<file path="src/rtl/sram_arbiter_pkg.sv">
// sram_arbiter_pkg: shared FSM state encoding and SRAM bus widths for the SRAM arbiter.
package sram_arbiter_pkg;
    localparam int SRAM_AW = 22;
    localparam int SRAM_DW = 16;
    typedef enum logic [2:0] {
        S_IDLE,
        S_ISSUE,
        S_WAIT_WR,
        S_WAIT_RD,
        S_RECOVER
    } state_t;
endpackage

</file>
<file path="src/rtl/sram_arbiter_rr_arb2.sv">
// rr_arb2: combinational two-way round-robin pick; on contention the side not granted last wins.
module rr_arb2 (
    input  logic req0,
    input  logic req1,
    input  logic last,
    output logic grant,
    output logic any
);
    always_comb begin
        grant = (req0 && req1) ? !last : req1;
        any   = req0 || req1;
    end
endmodule

</file>
<file path="src/rtl/sram_arbiter.sv">
// sram_arbiter: shares one sram_ctrl request port between two requesters, round-robin,
// one transaction in flight, with fixed write hold time and read timeout.
module sram_arbiter
    import sram_arbiter_pkg::*;
#(
    parameter int WR_LAT = 8,
    parameter int RD_TMO = 64,
    parameter bit PRIO0  = 1'b1
) (
    input  logic               iClock,
    input  logic               iReset,
    input  logic               iReqValid0,
    input  logic               iReqWrite0,
    input  logic [SRAM_AW-1:0] iReqAddr0,
    input  logic [SRAM_DW-1:0] iReqData0,
    input  logic               iReqValid1,
    input  logic               iReqWrite1,
    input  logic [SRAM_AW-1:0] iReqAddr1,
    input  logic [SRAM_DW-1:0] iReqData1,
    output logic               oAck0,
    output logic               oAck1,
    output logic [SRAM_DW-1:0] oRdData0,
    output logic [SRAM_DW-1:0] oRdData1,
    output logic               oErr0,
    output logic               oErr1,
    output logic [SRAM_AW-1:0] oAddress,
    output logic [SRAM_DW-1:0] oData,
    output logic               oValidRequest,
    output logic               oWrite,
    input  logic [SRAM_DW-1:0] iData,
    input  logic               iValidRead,
    output logic               oBusy
);
    localparam int CW = $clog2(WR_LAT > RD_TMO ? WR_LAT : RD_TMO) + 1;

    state_t             state, nextState;
    logic [CW-1:0]      count;
    logic               lastGrant, winner, pick, anyReq;
    logic               wrDone, rdDone, rdTmo, done;
    logic [SRAM_AW-1:0] addrReg;
    logic [SRAM_DW-1:0] dataReg;
    logic               writeReg;

    rr_arb2 uArb (
        .req0 (iReqValid0),
        .req1 (iReqValid1),
        .last (lastGrant),
        .grant(pick),
        .any  (anyReq)
    );

    // Data arriving on the timeout cycle wins, so rdTmo excludes iValidRead.
    always_comb begin
        wrDone    = (state == S_WAIT_WR) && (count == CW'(WR_LAT - 1));
        rdDone    = (state == S_WAIT_RD) && iValidRead;
        rdTmo     = (state == S_WAIT_RD) && !iValidRead && (count == CW'(RD_TMO - 1));
        done      = wrDone || rdDone || rdTmo;
        nextState = state;
        case (state)
            S_IDLE:               nextState = anyReq ? S_ISSUE : S_IDLE;
            S_ISSUE:              nextState = writeReg ? S_WAIT_WR : S_WAIT_RD;
            S_WAIT_WR, S_WAIT_RD: nextState = done ? S_RECOVER : state;
            default:              nextState = S_IDLE;
        endcase
    end

    always_ff @(posedge iClock or posedge iReset) begin
        if (iReset) state <= S_IDLE;
        else        state <= nextState;
    end

    always_ff @(posedge iClock or posedge iReset) begin
        if (iReset) begin
            count     <= '0;
            lastGrant <= PRIO0;
            winner    <= 1'b0;
            addrReg   <= '0;
            dataReg   <= '0;
            writeReg  <= 1'b0;
            oAck0     <= 1'b0;
            oAck1     <= 1'b0;
            oErr0     <= 1'b0;
            oErr1     <= 1'b0;
            oRdData0  <= '0;
            oRdData1  <= '0;
        end else begin
            count <= (state == S_WAIT_WR || state == S_WAIT_RD) ? count + CW'(1) : '0;
            oAck0 <= done && !winner;
            oAck1 <= done && winner;
            oErr0 <= rdTmo && !winner;
            oErr1 <= rdTmo && winner;
            if ((rdDone || rdTmo) && !winner) oRdData0 <= rdTmo ? '0 : iData;
            if ((rdDone || rdTmo) && winner)  oRdData1 <= rdTmo ? '0 : iData;
            if (state == S_IDLE && anyReq) begin
                winner    <= pick;
                lastGrant <= pick;
                addrReg   <= pick ? iReqAddr1 : iReqAddr0;
                dataReg   <= pick ? iReqData1 : iReqData0;
                writeReg  <= pick ? iReqWrite1 : iReqWrite0;
            end
        end
    end

    always_comb begin
        oValidRequest = (state == S_ISSUE) || (state == S_WAIT_WR) || (state == S_WAIT_RD);
        oBusy         = state != S_IDLE;
        oAddress      = addrReg;
        oData         = dataReg;
        oWrite        = writeReg;
    end
endmodule

</file>
<file path="config.mk">
export PLATFORM = ihp-sg13g2
export DESIGN_NAME = sram_arbiter
export DESIGN_NICKNAME = d
export VERILOG_FILES = /design/src/rtl/sram_arbiter_pkg.sv /design/src/rtl/sram_arbiter_rr_arb2.sv /design/src/rtl/sram_arbiter.sv
export SDC_FILE = /design/constraint.sdc
export NUM_CORES = 1
export LEC_CHECK = 0
export BUFFER_PORTS_ARGS = -buffer_cell sg13g2_buf_2
export CORE_MARGIN = 20
export CORE_UTILIZATION = 52
export DETAILED_ROUTE_END_ITERATION = 7
export PLACE_DENSITY = 0.87
export SKIP_CTS_REPAIR_TIMING = 1
export SLEW_MARGIN = 30
export SYNTH_ARGS = -nofsm -noshare
export SYNTH_HDL_FRONTEND = slang
export SYNTH_SLANG_ARGS = --single-unit
</file>
<file path="constraint.sdc">
create_clock -name iClock -period 3.45 [get_ports iClock]
set_input_delay 0.1725 -clock iClock [delete_from_list [all_inputs] [get_ports iClock]]
set_output_delay 0.1725 -clock iClock [all_outputs]
set_load 0.01 [all_outputs]
</file>
==> impl_metrics.tcl, run 1 <==
set metrics [dict create \
    worst-path-max-fanout 8 \
    dp_hpwl_um 12900 \
    seq_area_frac_synth 0.632 \
    grt_setup_unrepaired "no" \
    yosysMostFrequentCell "dfrbpq_1" \
    fin_skew_ns 0.00441 \
    die_w_um 154 \
    drive_gt1_frac 0.360 \
    start_util 0.543 \
    ys_top_cells_by_area "dfrbpq_1 63%, nand2_1 8.9%, mux2_1 8.9%" \
    core_um2 12400 \
    synth_common_cells "87 x dfrbpq_1, 83 x nand2_1, 39 x a22oi_1, 33 x mux2_1, 15 x buf_1" \
    syn2layout_area_growth_pct 35.3 \
    hold_class "input pin to flip-flop" \
    synth-compound-area-share 0.0745 \
    worst_pin_slew_ns 0.306 \
    synthSimpleGateAreaFrac 0.160 \
    synthCells 326 \
    p_seq_frac 0.571 \
    cp-start-kind "flip-flop" \
    ys.flop_type "dfrbpq_1" \
    combPwrFrac 0.268 \
    hold_viol_final 0 \
    dpl_worst_slack_ns 1.73 \
    synthMuxAreaShare 0.0888 \
    routed_via_density 5.63 \
    grt_usage 0.0896 \
    detail-route-antenna-nets 0 \
    p_int_w 0.00284 \
    num_tap_cells 0 \
    row_count 29 \
    syn-cell-area_um2 6750 \
    setup-tns-final_ns 0 \
    cts_root_buf "buf_4" \
    worstSetupPathType "flip-flop to flip-flop" \
    cts_sinks 87 \
    clk_pin_slew_ns 0.03 \
    drt_first_pass_iters 4 \
    htree_levels 4 \
    power.switching_w 0.000903 \
    critPathArrivalTime_ns 1.98 \
    clockBufferDepth 2 \
    avgRoutedWirePerCell_um 28.9 \
    min_period_ns 1.77 \
    fill_cells 542 \
    ios 176 \
    utilization 0.735 \
    ys_types 28 \
    maxCapViolCount 0 \
    synth_seq_cells 87 \
    drt_wl_total_um 16200 \
    drt_iter0_drc 155 \
    diodes 0 \
    fin_crit_sh 0.513 \
    nNetsFinal 653 \
    cp.required_ns 3.66 \
    place.gp.congestion 0.601 \
    hold_ws_ns 0.00129 \
    via_count 3157 \
    drc 0 \
    io_buffers 175 \
    end_kind "flip-flop" \
    drv_fanout 1 \
    syn-num-nets 425 \
    violations "fanout limit" \
    synth_comb_area_leader "simple AND/OR/NAND/NOR gates" \
    yosysTopAreaCell "dfrbpq_1" \
    status "complete, but fails checks" \
    p_leak_nw 273 \
    grt_max_degree 17 \
    dieHeight_um 154 \
    netlist.area_leader.share 0.632 \
    switching_share 0.242 \
    synth_xor_area_frac 0.0129 \
    cts_made_buffers 17 \
    relSlewSlack 0.878 \
    ir_worst_vdd_mv 7.85 \
    cts_tree "done" \
    setup_viol 0 \
    grt_pass1_wl_um 23600 \
    syn-mean-instance-area_um2 20.7 \
    insertion_delay_ns 0.33 \
    power_frac_clock 0.162 \
    first_global_vias 3285 \
    antenna_found_initial 0 \
    fmax_mhz 565 \
    maxSlewViolCount 0 \
    powerDensity_nw_per_um2 410 \
    ys.warnings.count 1 \
    fp.dieArea_um2 23700 \
    grt.overflow.total 0 \
    setup_ws_ns 1.68 \
]
-- path summary, 6_finish.rpt --
check                               from      endpoint  slack, ns  cells after the start
setup / recovery                count[0]   oRdData0[3]       1.68                      7
hold / removal             iReqAddr1[14]  oAddress[14]      0.001                      3
setup reg to reg                count[0]   oRdData0[3]       1.68                      7
hold reg to reg              oRdData1[6]   oRdData1[6]       0.32                      1
max in group asynchronous         iReset  oAddress[11]       2.57                      5
min in group asynchronous         iReset      oData[5]       0.14                      2
-- worst max-delay path: stages (launching register included) --
cell and delay, ns:
dfrbpq_1 0.23, nand3_1 0.21, nor4_1 0.19, o21ai_1 0.21, nor2_2 0.11, buf_1 0.22, buf_1 0.26, mux2_1 0.22
-- logic make-up after synthesis --
kind of cell	Yosys count
AO/OA/AOI/OAI	47
XOR/XNOR	6
buffers and inverters	23
flip-flops	87
multiplexers	33
AND/OR/NAND/NOR	130
-- sequential cells by signal, summed over array words and instances (netlist names) --
name and flops:
count 7, lastGrant 1, oAck0 1, oAck1 1, oAddress 22, oData 16
oErr0 1, oErr1 1, oRdData0 16, oRdData1 16, oWrite 1, state 3
winner 1
-- cell type report --
class                           instances  area, um2  share of cell area
Sequential cell                        87       4260               0.467
Clock inverter                          9       49.0             0.00537
Inverter                                4       21.8             0.00238
Clock buffer                           17        392              0.0429
Timing Repair Buffer                  228       2140               0.234
Multi-Input combinational cell        216       2270               0.249
-- power by group through the flow --
stage	registers [W]	logic, W	clock network, W
floorplan	0.00219	0.000449	0
global placement	0.00213	0.000968	0
detailed placement	0.00215	0.000993	0
CTS	0.00213	0.000999	0.000617
global route	0.00216	0.00110	0.000650
finish	0.00213	0.00100	0.000604
-- placed cells by master, fill, tap and decap left out, types with 2 or more instances in the layout --
cell	netlist	layout
a22oi_1	39	39
dfrbpq_1	87	87
buf_8	3	16
dlygate4sd3_1	0	18
o21ai_1	4	4
xnor2_1	2	2
nand2b_1	3	3
nor2b_1	9	9
and2_1	3	3
a21o_1	2	2
buf_2	0	175
or2_1	2	2
nor2b_2	8	8
nor2_1	10	10
nand3_1	2	2
xor2_1	4	4
buf_1	15	35
and3_1	2	2
or4_1	2	2
nand2_1	83	83
inv_1	4	13
a21oi_1	2	2
mux2_1	33	33
-- through the flow --
| step | std cells | total power (W) | cell area (um2) |
|---|---|---|---|
| finish | 561 | 0.00374 | 9130 |
| global route | 561 | 0.00392 | 9130 |
| CTS | 543 | 0.00375 | 8840 |
| detailed placement | 517 | 0.00314 | 8400 |
| global placement | 517 | 0.00310 | 8400 |
| floorplan | 326 | 0.00264 | 6750 |
-- per-layer routing --
layer   GRT usage  vias to the layer above  wire length (um)
Metal5          0                        -                 0
Metal4          0                        0               249
Metal3      0.123                       40              6030
Metal2      0.252                     1470              9900
Metal1          -                     1647                 -
No activity file was read; power rests on OpenSTA's default activity.
==> inputs of run 2 (changes only) <==
--- a/config.mk
+++ b/config.mk
@@ -7,9 +7,9 @@
 export LEC_CHECK = 0
 export BUFFER_PORTS_ARGS = -buffer_cell sg13g2_buf_2
 export CORE_MARGIN = 20
-export CORE_UTILIZATION = 52
+export CORE_UTILIZATION = 44
 export DETAILED_ROUTE_END_ITERATION = 7
-export PLACE_DENSITY = 0.87
+export PLACE_DENSITY = 0.78
 export SKIP_CTS_REPAIR_TIMING = 1
 export SLEW_MARGIN = 30
 export SYNTH_ARGS = -nofsm -noshare
==> constraint.sdc (replaced) <==
create_clock -name iClock -period 1.5 [get_ports iClock]
set_input_delay 0.075 -clock iClock [delete_from_list [all_inputs] [get_ports iClock]]
set_output_delay 0.075 -clock iClock [all_outputs]
set_load 0.01 [all_outputs]
==> run 2 against run 1 <==
Compared with the run above:
- the flow still finishes with violations (fanout limit)
- power grew 140%
- sequential share of layout area shrank 5.9 points
- via count grew 17%
- register-to-register slack lost 1.6 ns
- utilization shrank 3.4 points
- maximum frequency grew 29%
- critical path depth shrank 1
- worst setup slack lost 1.6 ns
- wire length grew 18%
- clock skew grew 0.00098 ns
- hold slack gained 0.019 ns
==> impl_metrics.tcl, run 2 (synthesized netlist as in run 1, its figures left out) <==
set metrics [dict create \
    status "complete, but fails checks" \
    violations "fanout limit" \
    multi_input_area_um2 2270 \
    fp.dieArea_um2 26800 \
    maxSlewViolCount 0 \
    utilization 0.701 \
    setup_viol 0 \
    die_w_um 164 \
    r2r_end "oAddress[21]" \
    drt_wl_total_um 19000 \
    cts_made_buffers 17 \
    fin_skew_ns 0.00540 \
    min_path_cells 3 \
    ir_worst_vdd_mv 8.47 \
    syn2layout_area_growth_pct 55.0 \
    detail-route-antenna-nets 0 \
    start_util 0.452 \
    p_leak_nw 377 \
    stdcell_area_um2 10500 \
    setup-tns-final_ns 0 \
    worst-path-max-fanout 8 \
    nNetsFinal 736 \
    ios 176 \
    cp-start-kind "flip-flop" \
    drt_iter0_drc 170 \
    powerDensity_nw_per_um2 845 \
    grt_pass1_wl_um 23600 \
    grt_setup_unrepaired "no" \
    p_total_w 0.00883 \
    fin_crit_sh 0.917 \
    drt_first_pass_iters 4 \
    critPathArrivalTime_ns 1.59 \
    min_to "oRdData1[0]" \
    insertion_delay_ns 0.33 \
    first_global_vias 3310 \
    drc 0 \
    fmax_mhz 727 \
    dieHeight_um 164 \
    avgRoutedWirePerCell_um 29.5 \
    largest_reg_flops 22 \
    grt.overflow.total 0 \
    r2r_cells 6 \
    use_metal4 0 \
    routed_via_density 5.74 \
    cts_sinks 87 \
    cp.required_ns 1.71 \
    clockBufferDepth 2 \
    place.gp.congestion 0.566 \
    htree_levels 4 \
    maxCapViolCount 0 \
    drv_fanout 1 \
    top_usage_layer "Metal2" \
    reg2reg_setup_slack_ns 0.12 \
    diodes 0 \
    end_kind "flip-flop" \
    final_cell_mix "187 x buf_2, 90 x dlygate4sd3_1, 87 x dfrbpq_1" \
    gr-usage-metal2 0.216 \
    dpl-instance-area_um2 8550 \
    row_count 32 \
    via_count 3695 \
    min_from "iData[0]" \
    drive_gt1_frac 0.340 \
    grt_max_degree 17 \
    regArea_um2 4260 \
    min_period_ns 1.38 \
    num_tap_cells 0 \
    relSlewSlack 0.883 \
    use_metal3 0.116 \
    clk_pin_slew_ns 0.04 \
    io_buffers 175 \
    hold_viol_final 0 \
    grt_usage 0.0801 \
    cts_tree "done" \
    final_common_cell "buf_2" \
    timing.rr.start "state[0]" \
    antenna_found_initial 0 \
    hold_class "input pin to flip-flop" \
    worstSetupPathType "flip-flop to flip-flop" \
    cts_root_buf "buf_4" \
    dp_hpwl_um 13300 \
    core_um2 14900 \
    fill_cells 653 \
    worst_pin_slew_ns 0.295 \
]
run 2: cell types whose count changed in the layout (fill, tap and decap cells not counted):
cell | before | now
buf_2 | 175 | 187
dlygate4sd3_1 | 18 | 90
inv_1 | 13 | 12
inv_2 | 0 | 1
buf_8 | 16 | 18
buf_1 | 35 | 30
buf_4 | 1 | 3
run 2: layout make-up:
cell class	instances	share of cell area
flip-flops and latches	87	0.408
repair buffers	311	0.331
multi-input cells	216	0.217
clock buffers	17	0.0375
clock inverters	9	0.00469
inverters	4	0.00226
run 2: power by group:
group / total, W / switching, W / internal (W)
registers: 0.00491 / 0.000386 / 0.00453
logic: 0.00251 / 0.00118 / 0.00132
clock network: 0.00141 / 0.000590 / 0.000821
run 2: worst max path at each step:
stage	startpoint	to	slack, ns	cells after the start
finish	state[0]	oAddress[21]	0.12	6
global route	state[0]	oAddress[21]	0.02	6
CTS	state[0]	oAddress[8]	0.16	6
detailed placement	state[0]	oAddress[8]	0.19	6
global placement	count[0]	oRdData0[13]	0.22	6
floorplan	count[0]	oRdData0[0]	0.20	6
run 2: metrics by stage:
stage	std cells	worst slack (ns)	hold slack (ns)
global route	644	0.0238	0.00396
CTS	554	0.164	-0.116
finish	644	0.124	0.0203
floorplan	326	0.204	0.169
detailed placement	528	0.185	0.237
global placement	528	0.222	0.233
run 2: worst max-delay path, cell delays in order, from the launching register on:
cell and delay, ns:
dfrbpq_1 0.23, nor3_1 0.28, o21ai_1 0.22, buf_4 0.16, buf_1 0.16, a22oi_1 0.14, nand2_1 0.07
run 2: layer usage:
layer	up-vias	routed length, um
Metal1	1820	-
Metal2	1710	10800
Metal3	165	6880
Metal4	0	1370
Metal5	-	0
==> inputs of run 3 (changes only) <==
--- a/config.mk
+++ b/config.mk
@@ -9,7 +9,7 @@
 export CORE_MARGIN = 20
 export CORE_UTILIZATION = 44
 export DETAILED_ROUTE_END_ITERATION = 7
-export PLACE_DENSITY = 0.78
+export PLACE_DENSITY_LB_ADDON = 0.25
 export SKIP_CTS_REPAIR_TIMING = 1
 export SLEW_MARGIN = 30
 export SYNTH_ARGS = -nofsm -noshare
==> constraint.sdc (replaced) <==
create_clock -name iClock -period 1.1 [get_ports iClock]
set_input_delay 0.22 -clock iClock [delete_from_list [all_inputs] [get_ports iClock]]
set_output_delay 0.22 -clock iClock [all_outputs]
set_load 0.01 [all_outputs]
==> run 3 against run 2 <==
Compared with the run above:
- the flow finishes with violations (fanout limit, setup timing)
- clock skew up 0.0051 ns
- critical path depth up 1
- hold slack better by 0.020 ns
- wire length down 15%
- die area unchanged
- non-clock buffer count down 65
- via count down 16%
- global-route usage up 0.082 points
- worst setup slack worse by 0.18 ns
- critical endpoint is now oRdData1[7]
- highest routed layer unchanged
==> impl_metrics.tcl, run 3 (synthesized netlist as in run 1, its figures left out) <==
set metrics [dict create \
    r2r_cells 7 \
    stdcell_area_um2 9500 \
    fmax_mhz 867 \
    die_w_um 164 \
    insertion_delay_ns 0.33 \
    worstSetupPathType "flip-flop to flip-flop" \
    fp.dieArea_um2 26800 \
    clk_pin_slew_ns 0.03 \
    antenna_found_initial 0 \
    cts_root_buf "buf_4" \
    setup-tns-final_ns -1.13 \
    worst-path-max-fanout 8 \
    drt_wl_total_um 16200 \
    fill_cells 769 \
    p_int_w 0.00923 \
    largest_reg_flops 22 \
    cts_tree "done" \
    dpl_worst_slack_ns -0.0363 \
    dp_hpwl_um 13200 \
    drc 0 \
    power.switching_w 0.00287 \
    setup_viol 32 \
    io_buffers 175 \
    htree_levels 4 \
    cts_made_buffers 17 \
    cp.required_ns 1.31 \
    core_um2 14900 \
    detail-route-antenna-nets 0 \
    fin_crit_sh 1.05 \
    grt.overflow.total 0 \
    relSlewSlack 0.909 \
    drt_first_pass_iters 4 \
    p_leak_nw 409 \
    first_global_vias 3440 \
    drv_fanout 1 \
    powerDensity_nw_per_um2 1270 \
    maxSlewViolCount 0 \
    setup_ws_ns -0.0530 \
    row_count 32 \
    clockBufferDepth 2 \
    grt_usage 0.0809 \
    ir_worst_vdd_mv 16.1 \
    grt_setup_unrepaired "yes" \
    drive_gt1_frac 0.446 \
    avgRoutedWirePerCell_um 27.9 \
    combPwrFrac 0.291 \
    end_kind "flip-flop" \
    nNetsFinal 671 \
    worst_pin_slew_ns 0.228 \
    dpl-instance-area_um2 8880 \
    p_total_w 0.0121 \
    start_util 0.452 \
    min_path_cells 3 \
    violations "fanout limit, setup timing" \
    switching_share 0.237 \
    routed_via_density 5.37 \
    ios 176 \
    num_tap_cells 0 \
    utilization 0.637 \
    drt_iter0_drc 121 \
    reg2reg_setup_slack_ns -0.05 \
    maxCapViolCount 0 \
    syn2layout_area_growth_pct 40.8 \
    grt_max_degree 17 \
    hold_viol_final 0 \
    final_common_cell "buf_2" \
    status "complete, but fails checks" \
    grt_pass1_wl_um 23900 \
    cts_sinks 87 \
    critPathArrivalTime_ns 1.36 \
    p_seq_frac 0.551 \
    power_frac_clock 0.158 \
    place.gp.congestion 0.596 \
    diodes 0 \
    hold_class "input pin to flip-flop" \
    dieHeight_um 164 \
    final_cell_mix "196 x buf_2, 83 x nand2_1, 82 x dfrbpq_1" \
    cp-start-kind "flip-flop" \
    fin_skew_ns 0.0105 \
    min_period_ns 1.15 \
    via_count 3109 \
]
## run 3: metal layers
layer | vias to the layer above | GRT usage | wire length (um)
Metal5 | - | 0 | 0
Metal4 | 0 | 0 | 217
Metal3 | 44 | 0.135 | 7510
Metal2 | 1380 | 0.196 | 8440
Metal1 | 1685 | - | -
## run 3: final cells by class
| cell class | count | area, um2 | area share |
|---|---|---|---|
| flip-flops and latches | 87 | 4270 | 0.450 |
| repair buffers | 246 | 2440 | 0.257 |
| multi-input cells | 216 | 2320 | 0.244 |
| clock buffers | 17 | 392 | 0.0413 |
| clock inverters | 9 | 49.0 | 0.00516 |
| inverters | 4 | 29.0 | 0.00306 |
## run 3: power by group through the flow
stage	registers, W	logic (W)	clock network [W]
after floorplan	0.00686	0.00142	0
after global placement	0.00668	0.00334	0
after detailed placement	0.00671	0.00341	0
after CTS	0.00668	0.00342	0.00196
after global routing	0.00679	0.00385	0.00207
final	0.00667	0.00352	0.00191
## run 3: path summary, 6_finish.rpt
check | to | startpoint
worst min-delay path | oAddress[17] | iReqAddr1[17]
worst max register to register | oRdData1[7] | count[1]
min in group asynchronous | oData[0] | iReset
max in group asynchronous | oAddress[7] | iReset
worst min register to register | oRdData0[10] | oRdData0[10]
worst max-delay path | oRdData1[7] | count[1]
## run 3: stage by stage
| step | std cells | hold slack [ns] |
|---|---|---|
| after detailed placement | 547 | 0.308 |
| final | 579 | 0.0405 |
| after global routing | 579 | 0.0106 |
| after global placement | 547 | 0.309 |
| after CTS | 573 | 0.0191 |
| after floorplan | 326 | 0.261 |
## run 3: worst max-delay path, cell delays in order (launching register included)
cell and delay (ns):
dfrbpq_2 0.19, nand3_1 0.15, or3_1 0.20, nor4_2 0.12, buf_8 0.13, buf_16 0.08, nor2b_2 0.03, mux2_1 0.12
